**config.mk**
```make
export PLATFORM = asap7
export DESIGN_NAME = noc_writer_flat
export DESIGN_NICKNAME = d
export VERILOG_FILES = /design/src/rtl/noc_writer_pkg.sv /design/src/rtl/noc_writer_if.sv /design/src/rtl/noc_writer_credit_counter.sv /design/src/rtl/noc_writer.sv /design/src/flat_wrapper.sv
export SDC_FILE = /design/constraint.sdc
export NUM_CORES = 1
export LEC_CHECK = 0
export ABC_AREA = 1
export BUFFER_PORTS_ARGS = -buffer_cell BUFx2_ASAP7_75t_R
export CAP_MARGIN = 20
export CELL_PAD_IN_SITES_DETAIL_PLACEMENT = 0
export CELL_PAD_IN_SITES_GLOBAL_PLACEMENT = 1
export CORE_ASPECT_RATIO = 0.6
export CORE_MARGIN = 3
export CORE_UTILIZATION = 42
export CORNER = WC
export CTS_CLUSTER_SIZE = 25
export DETAILED_ROUTE_END_ITERATION = 10
export PLACE_DENSITY = 0.9
export SYNTH_ARGS = -nofsm -noshare
export SYNTH_HDL_FRONTEND = slang
export SYNTH_HIERARCHICAL = 1
export SYNTH_MINIMUM_KEEP_SIZE = 0
export SYNTH_SLANG_ARGS = --single-unit
```
**constraint.sdc**
```tcl
# times in ps, capacitances in fF
create_clock -name clk -period 805 [get_ports clk]
set_input_delay 0 -clock clk [delete_from_list [all_inputs] [get_ports clk]]
set_output_delay 0 -clock clk [all_outputs]
set_load 1 [all_outputs]
```
**src/rtl/noc_writer_pkg.sv**
```systemverilog
// Shared NoC definitions: flit field positions, writer FSM states and VC-width helper.
package noc_writer_pkg;

  typedef enum logic {
    IDLE = 1'b0,
    SEND = 1'b1
  } wr_state_e;

  // A single-VC link still carries a one-bit VC field so the slice is never empty.
  function automatic int vc_width(input int num_vc);
    return (num_vc > 1) ? $clog2(num_vc) : 1;
  endfunction

  function automatic int valid_pos(input int width);
    return width - 1;
  endfunction

  function automatic int head_pos(input int width);
    return width - 2;
  endfunction

  function automatic int tail_pos(input int width);
    return width - 3;
  endfunction

  function automatic int vc_msb(input int width);
    return width - 4;
  endfunction

endpackage

```
**src/rtl/noc_writer_if.sv**
```systemverilog
// Writer-side bundle: show-ahead afifo read port plus the NoC link flit/credit wires.
interface noc_writer_if #(
  parameter int WIDTH  = 36,
  parameter int NUM_VC = 2
);
  logic [WIDTH-1:0]  i_data_in;
  logic              i_empty_in;
  logic              i_read_en;
  logic [WIDTH-1:0]  o_flit_out;
  logic [NUM_VC-1:0] o_credits_in;

  modport master (
    input  i_data_in, i_empty_in, o_credits_in,
    output i_read_en, o_flit_out
  );

  modport slave (
    output i_data_in, i_empty_in, o_credits_in,
    input  i_read_en, o_flit_out
  );
endinterface

```
**src/rtl/noc_writer_credit_counter.sv**
```systemverilog
// Per-VC credit counter: starts full, -1 per flit sent, +1 per credit pulse, saturating.
module credit_counter #(
  parameter int DEPTH = 8,
  parameter int CW    = $clog2(DEPTH + 1)
) (
  input  logic          clk,
  input  logic          rst,
  input  logic          dec,
  input  logic          inc,
  output logic [CW-1:0] count
);

  always_ff @(posedge clk or posedge rst) begin
    if (rst) begin
      count <= CW'(DEPTH);
    end else if (dec && !inc && count != '0) begin
      count <= count - 1'b1;
    end else if (inc && !dec && count != CW'(DEPTH)) begin
      count <= count + 1'b1;
    end
  end

  // Downstream returned a credit it never consumed: protocol error upstream.
  credit_overflow: assert property (@(posedge clk) disable iff (rst)
    !(inc && !dec && count == CW'(DEPTH)));

endmodule

```
**src/rtl/noc_writer.sv**
```systemverilog
// NoC writer: pops packets from an afifo, allocates a VC round-robin per packet and
// emits registered flits while tracking downstream credits per VC.
module noc_writer
  import noc_writer_pkg::*;
#(
  parameter int WIDTH        = 36,
  parameter int NUM_VC       = 2,
  parameter int DEPTH_PER_VC = 8,
  parameter int N            = 16
) (
  input logic        clk,
  input logic        rst,
  noc_writer_if.master bus
);

  localparam int VCW     = vc_width(NUM_VC);
  localparam int CW      = $clog2(DEPTH_PER_VC + 1);
  localparam int P_VALID = valid_pos(WIDTH);
  localparam int P_HEAD  = head_pos(WIDTH);
  localparam int P_TAIL  = tail_pos(WIDTH);
  localparam int P_VC    = vc_msb(WIDTH);

  if (N < 1 || NUM_VC < 1 || DEPTH_PER_VC < 1 || WIDTH < 4 + VCW) begin : g_param_check
    $error("noc_writer: illegal parameter combination");
  end

  wr_state_e         state, next_state;
  logic [VCW-1:0]    cur_vc, last_vc, sel_vc, pop_vc;
  logic              sel_found, alloc, emit, read_en;
  logic [NUM_VC-1:0] has_credit, dec;
  logic [CW-1:0]     credit [NUM_VC];
  logic [WIDTH-1:0]  flit_next, flit;

  for (genvar v = 0; v < NUM_VC; v++) begin : g_vc
    assign dec[v]        = emit && (pop_vc == VCW'(v));
    assign has_credit[v] = (credit[v] != '0);

    credit_counter #(.DEPTH(DEPTH_PER_VC), .CW(CW)) u_credit (
      .clk   (clk),
      .rst   (rst),
      .dec   (dec[v]),
      .inc   (bus.o_credits_in[v]),
      .count (credit[v])
    );
  end

  // Descending scan so the nearest VC after last_vc is the one left standing.
  always_comb begin
    sel_vc    = '0;
    sel_found = 1'b0;
    for (int k = NUM_VC; k >= 1; k--) begin
      if (has_credit[(int'(last_vc) + k) % NUM_VC]) begin
        sel_vc    = VCW'((int'(last_vc) + k) % NUM_VC);
        sel_found = 1'b1;
      end
    end
  end

  always_comb begin
    next_state = state;
    read_en    = 1'b0;
    alloc      = 1'b0;
    emit       = 1'b0;
    pop_vc     = cur_vc;
    if (!rst && !bus.i_empty_in) begin
      unique case (state)
        IDLE: begin
          if (!bus.i_data_in[P_VALID] || !bus.i_data_in[P_HEAD]) begin
            read_en = 1'b1;
          end else if (sel_found) begin
            read_en = 1'b1;
            emit    = 1'b1;
            alloc   = 1'b1;
            pop_vc  = sel_vc;
            if (!bus.i_data_in[P_TAIL]) next_state = SEND;
          end
        end
        SEND: begin
          if (has_credit[cur_vc]) begin
            read_en = 1'b1;
            emit    = 1'b1;
            if (bus.i_data_in[P_TAIL]) next_state = IDLE;
          end
        end
        default: next_state = IDLE;
      endcase
    end
  end

  always_comb begin
    flit_next                   = bus.i_data_in;
    flit_next[P_VALID]          = 1'b1;
    flit_next[P_VC -: VCW]      = pop_vc;
  end

  always_ff @(posedge clk or posedge rst) begin
    if (rst) begin
      state   <= IDLE;
      cur_vc  <= '0;
      last_vc <= VCW'(NUM_VC - 1);
      flit    <= '0;
    end else begin
      state <= next_state;
      if (alloc) begin
        cur_vc  <= sel_vc;
        last_vc <= sel_vc;
      end
      flit <= emit ? flit_next : '0;
    end
  end

  assign bus.i_read_en  = read_en;
  assign bus.o_flit_out = flit;

endmodule

```
**src/flat_wrapper.sv**
```systemverilog
// flat-port wrapper written by rule: the top's interface ports become plain ports
module noc_writer_flat import noc_writer_pkg::*;
#(
  parameter int WIDTH        = 36,
  parameter int NUM_VC       = 2,
  parameter int DEPTH_PER_VC = 8,
  parameter int N            = 16
)
  (clk, rst, bus_i_data_in, bus_i_empty_in, bus_o_credits_in, bus_i_read_en, bus_o_flit_out);
  noc_writer_if #(.WIDTH(WIDTH), .NUM_VC(NUM_VC)) bus_i ();
  input logic clk;
  input logic rst;
  input wire logic [$bits(bus_i.i_data_in)-1:0] bus_i_data_in;
  input wire logic [$bits(bus_i.i_empty_in)-1:0] bus_i_empty_in;
  input wire logic [$bits(bus_i.o_credits_in)-1:0] bus_o_credits_in;
  output wire logic [$bits(bus_i.i_read_en)-1:0] bus_i_read_en;
  output wire logic [$bits(bus_i.o_flit_out)-1:0] bus_o_flit_out;
  assign bus_i.i_data_in = bus_i_data_in;
  assign bus_i.i_empty_in = bus_i_empty_in;
  assign bus_i.o_credits_in = bus_o_credits_in;
  assign bus_i_read_en = bus_i.i_read_en;
  assign bus_o_flit_out = bus_i.o_flit_out;
  noc_writer #(.WIDTH(WIDTH), .NUM_VC(NUM_VC), .DEPTH_PER_VC(DEPTH_PER_VC), .N(N)) u_core (.clk(clk), .rst(rst), .bus(bus_i));
endmodule
```
# Yosys cells after proc, flatten, opt, wreduce, memory -nomap -nowiden
# Cells that the tools add are included.
[op_classes]
addsub = 6
magnitude_cmp = 3
eq_ne = 2
n_mux = 36
bitwise = 4
reduce_logical = 24
[op_table]
columns = ["operator", "n"]
rows = [
  ["$mux W36", 1],
  ["$mux W1", 28],
  ["$mux W4", 4],
  ["$logic_and A1 B1 Y1", 11],
  ["$add A4 B1 Y4 const B", 2],
  ["$logic_not A1 Y1", 8],
  ["$ne A4 B4 Y1 const B", 2],
  ["$reduce_bool A4 Y1", 2],
  ["$sub A4 B1 Y4 const B", 2],
  ["$lt A2 B3 Y1 const B", 2],
  ["$pmux W1 S2", 3],
  ["$reduce_bool A2 Y1", 2],
  ["$add A1 B1 Y1 const B", 2],
  ["$and A1 B1 Y1 const A", 2],
  ["$lt A1 B2 Y1 const B", 1],
  ["$not A1 Y1", 2],
  ["$logic_or A1 B1 Y1", 1],
]
[totals]
register_bits = 47
inputBits = 41
output_inout_bits = 37
wordCells = 81

# Depth between registers and ports, before layout
# Gate-level depths: netlist (run 1).
[depth]
ltp_word = 18
mapped_depth = 15
ltp_nobuf = 15

# By module
# The synthesis (run 1) kept the hierarchy.
[modules_own_cells]
columns = ["module", "instances", "cells_each", "area_each_um2", "seq_area_each_um2"]
rows = [
  ["noc_writer", 1, 152, 25.471, 14.784],
  ["credit_counter", 2, 44, 5.453, 1.516],
]

# Least setup slack after synthesis (run 1)
# No wires, ideal clock.
[synth_timing]
kind = "reg-to-reg"
start = "reg u_core.g_vc[0].u_credit.count[0]"
end = "reg u_core.g_vc[0].u_credit.count[3]"
setup_ps = 36.8
t_arrival_ps = 547.3
required_ps = 768.2
path_slack_ps = 220.9
path_stages_with_launch = 15
n_path_buf = 0
period_less_slack_ps = 584.1
cell_sequence = "DFFASRHQNx1 -> INVx1 -> NOR2x1 -> NAND2x1 -> OAI21x1 -> NAND2x2 -> INVx1 -> NOR2x1 -> NAND2x2 -> INVx3 -> OAI21x1 -> XOR2x2 -> INVx1 -> AND2x2 -> OAI21x1"
[synth_between]
elab_chain_len = 16
elab_cells_between_ends = 35
classes_between = "add/sub (2); eq/ne (1); mux (23); bitwise (1); reduce/logical (8)"
[synth_rtl]
columns = ["item", "line_no", "source"]
rows = [
  ["from (decl)", "noc_writer_credit_counter.sv:10", "output logic [CW-1:0] count"],
  ["from (signal assigned)", "noc_writer_credit_counter.sv:15", "count <= CW'(DEPTH);"],
  ["from (signal assigned)", "noc_writer_credit_counter.sv:17", "count <= count - 1'b1;"],
  ["from (signal assigned)", "noc_writer_credit_counter.sv:19", "count <= count + 1'b1;"],
  ["$reduce_bool A4 Y1 (*)", "noc_writer.sv:36", "assign has_credit[v] = (credit[v] != '0);"],
  ["$mux W1 (implied by the code) (3 in series)", "noc_writer.sv:52", "if (has_credit[(int'(last_vc) + k) % NUM_VC]) begin"],
  ["$mux W1 (2 in series)", "noc_writer.sv:52", ""],
  ["$mux W1", "noc_writer.sv:70", "end else if (sel_found) begin"],
  ["$mux W1", "noc_writer.sv:68", "if (!bus.i_data_in[P_VALID] || !bus.i_data_in[P_HEAD]) begin"],
  ["$mux W1", "noc_writer.sv:66", "unique case (state)"],
  ["$mux W1", "noc_writer.sv:65", "if (!rst && !bus.i_empty_in) begin"],
  ["$not A1 Y1", "noc_writer.sv:35", "assign dec[v] = emit && (pop_vc == VCW'(v));"],
  ["$logic_and A1 B1 Y1 (*)", "noc_writer.sv:35", ""],
  ["via u_core.dec[0]", "noc_writer.sv:30", "logic [NUM_VC-1:0] has_credit, dec;"],
  ["$logic_not A1 Y1", "noc_writer_credit_counter.sv:18", "end else if (inc && !dec && count != CW'(DEPTH)) begin"],
  ["$logic_and A1 B1 Y1 (2 in series)", "noc_writer_credit_counter.sv:18", ""],
  ["$reduce_bool A2 Y1 (no line)", "--", ""],
]
# The timed path passes the listed nets; every way through them passes the cells marked *. The select of a mux whose other input is x is not followed.
# A chain may end at the register's enable or synchronous reset.

# Worst setup path after layout (run 1)
[layout_timing]
start = "reg u_core.g_vc[1].u_credit.count[0]"
end = "reg u_core.g_vc[0].u_credit.count[3]"
[layout_between]
elab_chain_len = 16
elab_cells_between_ends = 31
classes_between = "mux (22); bitwise (1); reduce/logical (8)"
[layout_rtl]
columns = ["item", "line_no"]
rows = [
  ["from (decl)", "noc_writer_credit_counter.sv:10"],
  ["from (signal assigned)", "noc_writer_credit_counter.sv:15"],
  ["from (signal assigned)", "noc_writer_credit_counter.sv:17"],
  ["from (signal assigned)", "noc_writer_credit_counter.sv:19"],
  ["$reduce_bool A4 Y1 (*)", "noc_writer.sv:36"],
  ["$mux W1 (implied by the code) (3 in series)", "noc_writer.sv:52"],
  ["$mux W1 (2 in series)", "noc_writer.sv:52"],
  ["$mux W1", "noc_writer.sv:70"],
  ["$mux W1", "noc_writer.sv:68"],
  ["$mux W1", "noc_writer.sv:66"],
  ["$mux W1", "noc_writer.sv:65"],
  ["$not A1 Y1", "noc_writer.sv:35"],
  ["$logic_and A1 B1 Y1 (*)", "noc_writer.sv:35"],
  ["via u_core.dec[0]", "noc_writer.sv:30"],
  ["$logic_not A1 Y1", "noc_writer_credit_counter.sv:18"],
  ["$logic_and A1 B1 Y1 (2 in series)", "noc_writer_credit_counter.sv:18"],
  ["$reduce_bool A2 Y1 (no line)", "--"],
]
# Marked as above.

==> results of run 1 <==
[cell usage in the layout, fill, tap and decap left out, drive strengths merged]
| cell | Yosys | layout |
|---|---|---|
| AND2 | 40 | 40 |
| AND4 | 2 | 2 |
| AOI21 | 3 | 3 |
| AOI22 | 1 | 1 |
| AOI221 | 1 | 1 |
| BUF | 3 | 190 |
| DFFASRHQN | 47 | 47 |
| INV | 64 | 66 |
| NAND2 | 28 | 28 |
| NAND3 | 4 | 4 |
| NOR2 | 12 | 12 |
| OA21 | 2 | 2 |
| OAI21 | 20 | 20 |
| OR3 | 2 | 2 |
| TIEHI | 3 | 47 |
| XOR2 | 8 | 8 |
[worst max-delay path by stage]
stage / start / to / slack [ps] / depth (start not counted)
finish: u_core/g_vc[1].u_credit/count[0] / u_core/g_vc[0].u_credit/count[3] / 188 / 15
global route: u_core/g_vc[1].u_credit/count[0] / u_core/g_vc[0].u_credit/count[3] / 163 / 15
CTS: u_core/g_vc[1].u_credit/count[0] / u_core/g_vc[0].u_credit/count[3] / 191 / 15
detailed placement: u_core/g_vc[1].u_credit/count[0] / u_core/g_vc[0].u_credit/count[3] / 197 / 15
global placement: u_core/g_vc[1].u_credit/count[0] / u_core/g_vc[0].u_credit/count[3] / 203 / 15
floorplan: u_core/g_vc[0].u_credit/count[0] / u_core/g_vc[0].u_credit/count[3] / 221 / 14
[logic make-up after synthesis]
kind of cell,count (synthesis)
AO/OA/AOI/OAI,27
AND/OR/NAND/NOR,88
XOR/XNOR,8
flip-flops,47
buffers and inverters,67
other,3
[report_power, final]
group	internal (mW)	switching (mW)
Combinational	0.0405	0.0471
Clock	0.0106	0.0175
Sequential	0.0513	0.00891
Total	0.102	0.0736
[cell type report]
cell class / count / area (µm²) / share of cell area, %
clock inverter: 2 / 0.146 / 0.273
tap: 50 / 1.46 / 2.73
tie: 47 / 2.06 / 3.85
multi-input combinational: 123 / 14.8 / 27.8
clock buffer: 6 / 0.583 / 1.09
sequential: 47 / 17.8 / 33.4
timing repair buffer: 184 / 13.4 / 25.1
inverter: 64 / 3.08 / 5.77
[state kept, by name (all words and copies together), names as in the netlist]
name,flops
u_core/bus.o_flit_out,36
u_core/state,1
u_core/last_vc,1
u_core/g_vc.u_credit/count,8
u_core/cur_vc,1
[layer usage]
metal  track usage [%]  part of all wire [%]  vias to the layer above
M1                   -                     -                     1102
M2                8.00                    30                     1424
M3                9.51                    48                      149
M4                2.51                    12                       67
M5                2.83                   9.9                        0
M6                   0                     0                        0
M7                   0                     0                        -
[synthesized netlist by cell type]
library cell,number,share of area (%)
AND2x2,11,2.6
AND2x4,29,12
AND4x2,2,0.64
AOI21x1,3,0.96
AOI221x1,1,0.56
AOI22x1,1,0.40
BUFx12f,1,0.72
BUFx6f,2,0.80
DFFASRHQNx1,47,49
INVx1,51,6.1
INVx2,8,1.3
INVx3,5,1.0
NAND2x1,21,5.1
NAND2x2,7,2.8
NAND3x1,4,1.8
NOR2x1,10,2.4
NOR2x2,2,0.80
OA21x2,2,0.56
OAI21x1,20,6.4
OR3x1,2,0.48
TIEHIx1,3,0.36
XOR2x1,2,0.96
XOR2x2,6,2.6
[what timing repair did]
action | CTS | global route
hold buffers | 103 | 4
gates resized for setup | 0 | 0
hold endpoints to repair | 82 | 3
[critical path: cells and delay by family (launching register included)]
family / cells / cell delay (ps)
compound gates: 3 / 67
buf+inv: 3 / 94
flops: 1 / 112
simple gates: 8 / 262
xor+xnor: 1 / 51
==> impl_metrics.toml, run 1 <==
[setup_path]
arrival_ps = 672
crit_chain = "INVx1 -> NOR2x1 -> NAND2x1 -> INVx1 -> NOR2x1 -> NAND2x1 -> NAND2x1 -> NOR2x1 -> NAND2x2 -> INVx3 -> OAI21x1 -> XOR2x1 -> OAI21x1 -> AND2x2 -> OAI21x1"
reg2reg_depth = 15
critical-path-slowest-cell = "DFFASRHQNx1"
required_ps = 860
start_kind = "register"
crit_path_end_kind = "register"
critPathKind = "register to register"
ff2ff_setup_slack_ps = 188
worstReg2RegStart = "u_core/g_vc[1].u_credit/count[0]"
path_max_fanout = 4
max_stage_delay_ps = 112
timing.rr.end = "u_core/g_vc[0].u_credit/count[3]"

[routing]
vias = 2742
drt-m2-wl_um = 271
avgRoutedWirePerCell_um = 1.71
dr.pass1.iters = 3
routed_wirelength_um = 893
ant_nets = 0
dr_wl_m4_um = 105
first_iter_violations = 50
via_per_inst = 5.24
drc = 0
wl_m3_um = 427

[synth]
ys.warnings.count = 35
syn_inst = 240
syn_area_um2 = 36.4
synth_comb_area_leader = "simple AND/OR/NAND/NOR gates"
synth-compound-area-share_pct = 8.90
synth_cell_types = 23
ys_seq_elements = 47
synth_xor_area_share_pct = 3.61
synthAdderAreaFrac_pct = 0
yosys.area_share.simple_pct = 28.2
syn_avg_cell_area_um2 = 0.152
ys_seq_area_share_pct = 49.0

[floorplanning]
dieHeight_um = 13.2
core_um2 = 80.9
die_w_um = 18.0
rows = 25
die-area_um2 = 238
ios = 78
start_util_pct = 45.0

[job]
maxCapViolCount = 0

[sta]
fin_crit_ps = 617
fin_crit_sh_pct = 76.6
setup_viol = 0
rsz0062_at_grt = "false"
drv_slew = 0
fin_ws_ps = 188
tns_ps = 0
hold_viol = 1
clock_skew_ps = 5.24
fmax_mhz = 1620
relSlewSlack_pct = 15.3
whs_ps = -1.74
worst-slew-pin-transition_ps = 271

[hold_path]
hold_path.class = "input pin to register"
hold_path_depth = 5
hold_start = "bus_i_data_in[35]"
hold_end = "u_core/cur_vc"

[cts]
cts_root_buf = "BUFx4"
cts_setup_buffers = 0
cts_tree = "built"
cts_num_sinks = 47
clk_path_buf_depth = 2
cts_htree_levels = 2
clk_pin_slew_ps = 40
clk_latency_ps = 83
cts-buffers-inserted = 5

[power_and_ir_drop]
p_leak_nw = 645
power.total_uw = 177
ir_worst_vdd_uv = 1050
power.density_nw_per_um2 = 3310

[placement]
place_ws_ps = 197
dp_hpwl_um = 647
port_buffers = 76
place.gp.congestion = 0.511
dpl_cell_area_um2 = 44.8
place_inst = 408

[layout]
utilization_pct = 65.9
areaGrowthSynthToFinish_pct = 46.7
diodes = 0
stdcell_count = 523
nets = 513
stdcell_area_um2 = 53.4
final_layout_size_suffix_gt1_share_pct = 56.0
nFillCells = 324

[global_routing]
grt_pass1_vias = 2796
grt_max_degree = 40
overflow = 0
grt_pass1_wl_um = 1400
grt.total_usage_pct = 4.67

[status]
violations = "hold timing"
status = "finished, violations left"
Note: power is estimated with default switching activity, not from simulation.
==> run 2, diff against run 1 <==
- clock period: 805 -> 570 ps (I/O delays scaled with it)
==> run 2 against run 1 <==
The run now ends clean. Sequential share of layout area decreased by 0.91 points. Clock skew decreased by 0.81 ps. Via count increased by 3.0%. Cell count increased by 2.9%. Core utilization increased by 1.9 points. First-iteration DRC count decreased by 40%. Largest power group unchanged. Clock power increased by 41%. Clock-buffer cell count unchanged. Worst setup slack got worse by 170 ps. Power increased by 50%. Critical path type unchanged.
==> impl_metrics.toml, run 2 (synthesis results as in run 1) <==
[setup_path]
worstReg2RegStart = "u_core/g_vc[0].u_credit/count[2]"
arrival_ps = 611
crit_start = "u_core/g_vc[0].u_credit/count[2]"
start_kind = "register"
ff2ff_setup_slack_ps = 15
path_max_fanout = 3
critPathKind = "register to register"
timing.rr.end = "u_core/g_vc[1].u_credit/count[2]"
crit_end = "u_core/g_vc[1].u_credit/count[2]"
reg2reg_depth = 13
crit_path_end_kind = "register"
required_ps = 626

[layout]
areaGrowthSynthToFinish_pct = 50.8
multiInputGateArea_um2 = 15.2
nFillCells = 343
largest_register_ffs = 36
final_layout_size_suffix_gt1_share_pct = 59.2
diodes = 0
regArea_um2 = 17.8
layout_commonest_cell = "BUFx2"
utilization_pct = 67.8
nets = 528
final_cell_mix = "BUFx2 (199), INVx1 (47), DFFASRHQNx1 (47), TIEHIx1 (47), AND2x4 (29)"

[cts]
cts_root_buf = "BUFx4"
cts_htree_levels = 2
cts_num_sinks = 47
clk_latency_ps = 83
clk_path_buf_depth = 2
cts_tree = "built"
cts-buffers-inserted = 5
clk_pin_slew_ps = 38

[status]
status = "completed"

[floorplanning]
start_util_pct = 45.0
die_w_um = 18.0
rows = 25
die-area_um2 = 238
ios = 78
dieHeight_um = 13.2
core_um2 = 80.9

[sta]
drv_slew = 0
rsz0062_at_grt = "true"
fin_crit_sh_pct = 97.3
setup_viol = 0
fin_crit_ps = 555
hold_viol = 0
fmax_mhz = 1800
clock_skew_ps = 4.43
worst-slew-pin-transition_ps = 257
whs_ps = 4.97
relSlewSlack_pct = 19.6
tns_ps = 0

[global_routing]
grt.total_usage_pct = 4.82
grt_pass1_vias = 2849
overflow = 0
grt_pass1_wl_um = 1440
grt_max_degree = 40

[routing]
vias = 2824
dr.pass1.iters = 4
routed_wirelength_um = 933
ant_nets = 0
drc = 0
via_per_inst = 5.25
first_iter_violations = 30
avgRoutedWirePerCell_um = 1.73

[placement]
dp_hpwl_um = 655
place.gp.congestion = 0.523
port_buffers = 76

[job]
maxCapViolCount = 0

[power_and_ir_drop]
p_leak_nw = 667
power.density_nw_per_um2 = 4820
ir_worst_vdd_uv = 1730

[hold_path]
hold_path.class = "input pin to register"
==> run 2: cell types whose count changed in the layout (fill, tap and decap cells not counted) <==
| cell | previous run | this run |
|---|---|---|
| NOR2x2 | 2 | 5 |
| BUFx3 | 0 | 1 |
| NAND2x1 | 21 | 18 |
| NOR2x1 | 10 | 7 |
| INVx2 | 9 | 12 |
| NAND2x2 | 7 | 10 |
| BUFx2 | 185 | 199 |
| INVx1 | 50 | 47 |
==> run 2: routing by layer <==
metal	up-vias	track usage, %	wire, µm
M2	1468	7.87	267
M7	-	0	0
M5	0	2.80	76
M3	168	10.0	469
M4	56	2.88	118
M6	0	0	0
M1	1132	-	-
==> run 2: layout make-up <==
class,instances,share of cell area (%)
flip-flops and latches,47,32.5
multi-input cells,123,27.6
repair buffers,199,26.5
inverters,64,5.69
tie cells,47,3.75
well taps,50,2.66
clock buffers,6,1.06
clock inverters,2,0.266
==> run 2: worst min path at each step <==
stage,startpoint,end,depth (start not counted)
6_report,bus_i_empty_in,u_core/last_vc,6
3_3_place_gp,bus_i_data_in[33],u_core/state,2
4_1_cts,bus_i_data_in[34],u_core/bus.o_flit_out[34],2
3_5_place_dp,bus_i_data_in[33],u_core/state,2
5_1_grt,bus_i_empty_in,u_core/last_vc,6
2_1_floorplan,rst,u_core/g_vc[0].u_credit/count[0],1
==> run 2: worst max-delay path, cell delays in order, from the launching register on <==
cell,delay (ps)
DFFASRHQNx1,104
INVx2,34
NOR2x2,32
NAND2x2,29
NOR2x1,26
OAI21x1,40
AOI22x1,45
NAND2x2,37
INVx3,21
OAI21x1,27
XOR2x1,51
INVx1,24
AND2x2,36
OAI21x1,17
==> run 2: what timing repair did <==
item	in CTS	in global routing
gates resized for setup	0	3
setup endpoints to repair	0	6
hold endpoints to repair	81	4
hold buffers	103	6
setup buffers	0	4
==> run 2: per-stage QoR <==
stage                     instances  power, mW  setup WS (ps)  area [µm²]
final                           538      0.265           15.5        54.9
after global routing            538      0.276          -7.36        54.9
after CTS                       528      0.259           3.98        54.0
after detailed placement        417      0.210           9.82        45.7
after global placement          417      0.208           20.6        45.7
after floorplan                 284      0.185           4.31        38.5
==> run 2: power by group <==
group          switching [mW]  total [mW]  leakage (nW)  internal, mW
logic                  0.0771       0.144           563        0.0663
clock network          0.0246      0.0396          11.3        0.0150
registers             0.00865      0.0812          93.1        0.0724
total                   0.110       0.265           667         0.154
==> run 3, diff against run 2 <==
- SETUP_SLACK_MARGIN: unset -> 40.0
==> run 3 against run 2 <==
Final area rose by 2.7%. Critical path depth is 2 higher. Sequential power barely moved. Core utilization grew 1.8 points. Die area did not move. Power up 4.3%. Clock-buffer cell count stayed put. Worst setup slack better by 22 ps. Fmax is 4.1% higher.
==> impl_metrics.toml, run 3 (synthesis results as in run 1) <==
[status]
status = "completed"

[cts]
cts-buffers-inserted = 5
cts_tree = "built"
clk_path_buf_depth = 2
clk_pin_slew_ps = 39
cts_root_buf = "BUFx4"
cts_num_sinks = 47
cts_htree_levels = 2
clk_latency_ps = 84

[sta]
rsz0062_at_grt = "true"
hold_viol = 0
relSlewSlack_pct = 11.9
tns_ps = 0
clock_skew_ps = 4.75
fmax_mhz = 1880
drv_slew = 0
fin_ws_ps = 37.2
worst-slew-pin-transition_ps = 282
setup_viol = 0
fin_crit_ps = 533
fin_crit_sh_pct = 93.5

[placement]
place.gp.congestion = 0.506
port_buffers = 76
dp_hpwl_um = 660
place_inst = 417
dpl_cell_area_um2 = 45.7
place_ws_ps = 16.9

[routing]
ant_nets = 0
vias = 2910
avgRoutedWirePerCell_um = 1.80
first_iter_violations = 18
via_per_inst = 5.23
drc = 0
dr.pass1.iters = 3
routed_wirelength_um = 1000

[global_routing]
overflow = 0
grt_max_degree = 40
grt_pass1_vias = 2943
grt_pass1_wl_um = 1490
grt.total_usage_pct = 5.03

[floorplanning]
ios = 78
die-area_um2 = 238
start_util_pct = 45.0
core_um2 = 80.9
rows = 25
dieHeight_um = 13.2
die_w_um = 18.0

[layout]
final_cell_mix = "BUFx2 (216), DFFASRHQNx1 (47), TIEHIx1 (47)"
stdcell_count = 556
nFillCells = 347
layout_commonest_cell = "BUFx2"
largest_register_ffs = 36
nets = 546
stdcell_area_um2 = 56.3
regArea_um2 = 17.8
multiInputGateArea_um2 = 15.2
areaGrowthSynthToFinish_pct = 54.9
diodes = 0
final_layout_size_suffix_gt1_share_pct = 61.3

[setup_path]
critPathKind = "register to register"
crit_path_end_kind = "register"
path_max_fanout = 4
start_kind = "register"
required_ps = 627
arrival_ps = 589

[power_and_ir_drop]
power.density_nw_per_um2 = 4900
ir_worst_vdd_uv = 2000
p_leak_nw = 662

[hold_path]
hold_path.class = "input pin to register"

[job]
maxCapViolCount = 0
[run 3: power breakdown]
part / total, mW / internal [mW] / switching [mW]
Sequential: 0.0810 / 0.0724 / 0.00847
Combinational: 0.155 / 0.0728 / 0.0819
Clock: 0.0398 / 0.0150 / 0.0248
[run 3: layout make-up]
cell class	count	share of cell area, %
Sequential cell	47	31.6
Timing Repair Buffer	217	28.2
Multi-Input combinational cell	123	27.0
Inverter	64	5.59
Tie cell	47	3.65
Tap cell	50	2.59
Clock buffer	6	1.04
Clock inverter	2	0.259
[run 3: routing by layer]
layer / GRT usage [%] / routed length (µm) / part of all wire [%]
M7: 0 / 0 / 0
M6: 0 / 0 / 0
M5: 2.98 / 86 / 8.6
M4: 2.30 / 94 / 9.4
M3: 10.7 / 514 / 51
M2: 8.52 / 307 / 31
[run 3: path summary, 6_finish.rpt]
kind / from / endpoint / slack (ps) / depth (start not counted)
setup / recovery: u_core/g_vc[1].u_credit/count[0] / u_core/g_vc[0].u_credit/count[3] / 37 / 15
hold / removal: bus_i_data_in[34] / u_core/bus.o_flit_out[34] / 2 / 4
setup reg to reg: u_core/g_vc[1].u_credit/count[0] / u_core/g_vc[0].u_credit/count[3] / 37 / 15
hold reg to reg: u_core/last_vc / u_core/last_vc / 88 / 1
max in group asynchronous: rst / u_core/last_vc / 419 / 4
min in group asynchronous: rst / u_core/g_vc[0].u_credit/count[2] / 15 / 5
[run 3: critical path, stage by stage (launching register included)]
cell         delay (ps)
DFFASRHQNx1         106
INVx2                26
NOR2x2               25
NAND2x2              28
BUFx3                31
OAI21x1              29
NAND2x2              31
INVx2                17
NOR2x2               22
NAND2x2              20
INVx3                17
OAI21x1              30
XOR2x2               60
INVx2                13
AND2x2               31
OAI21x1              17
[run 3: timing repair]
| item | 4_1_cts | 5_1_grt |
|---|---|---|
| setup endpoints to repair | 6 | 34 |
| pin swaps | 11 | 16 |
| setup buffers | 12 | 11 |
| hold endpoints to repair | 82 | 7 |
| hold buffers | 101 | 7 |
| resized for setup | 4 | 1 |
[run 3: metrics by stage]
stage / total power [mW] / util (%) / hold WS, ps
after floorplan: 0.185 / - / -14.9
after global placement: 0.209 / 56.5 / 24.3
after detailed placement: 0.211 / 56.5 / 25.7
after CTS: 0.267 / 67.9 / -8.78
after global routing: 0.287 / 69.6 / 0.837
final: 0.276 / 69.6 / 1.87
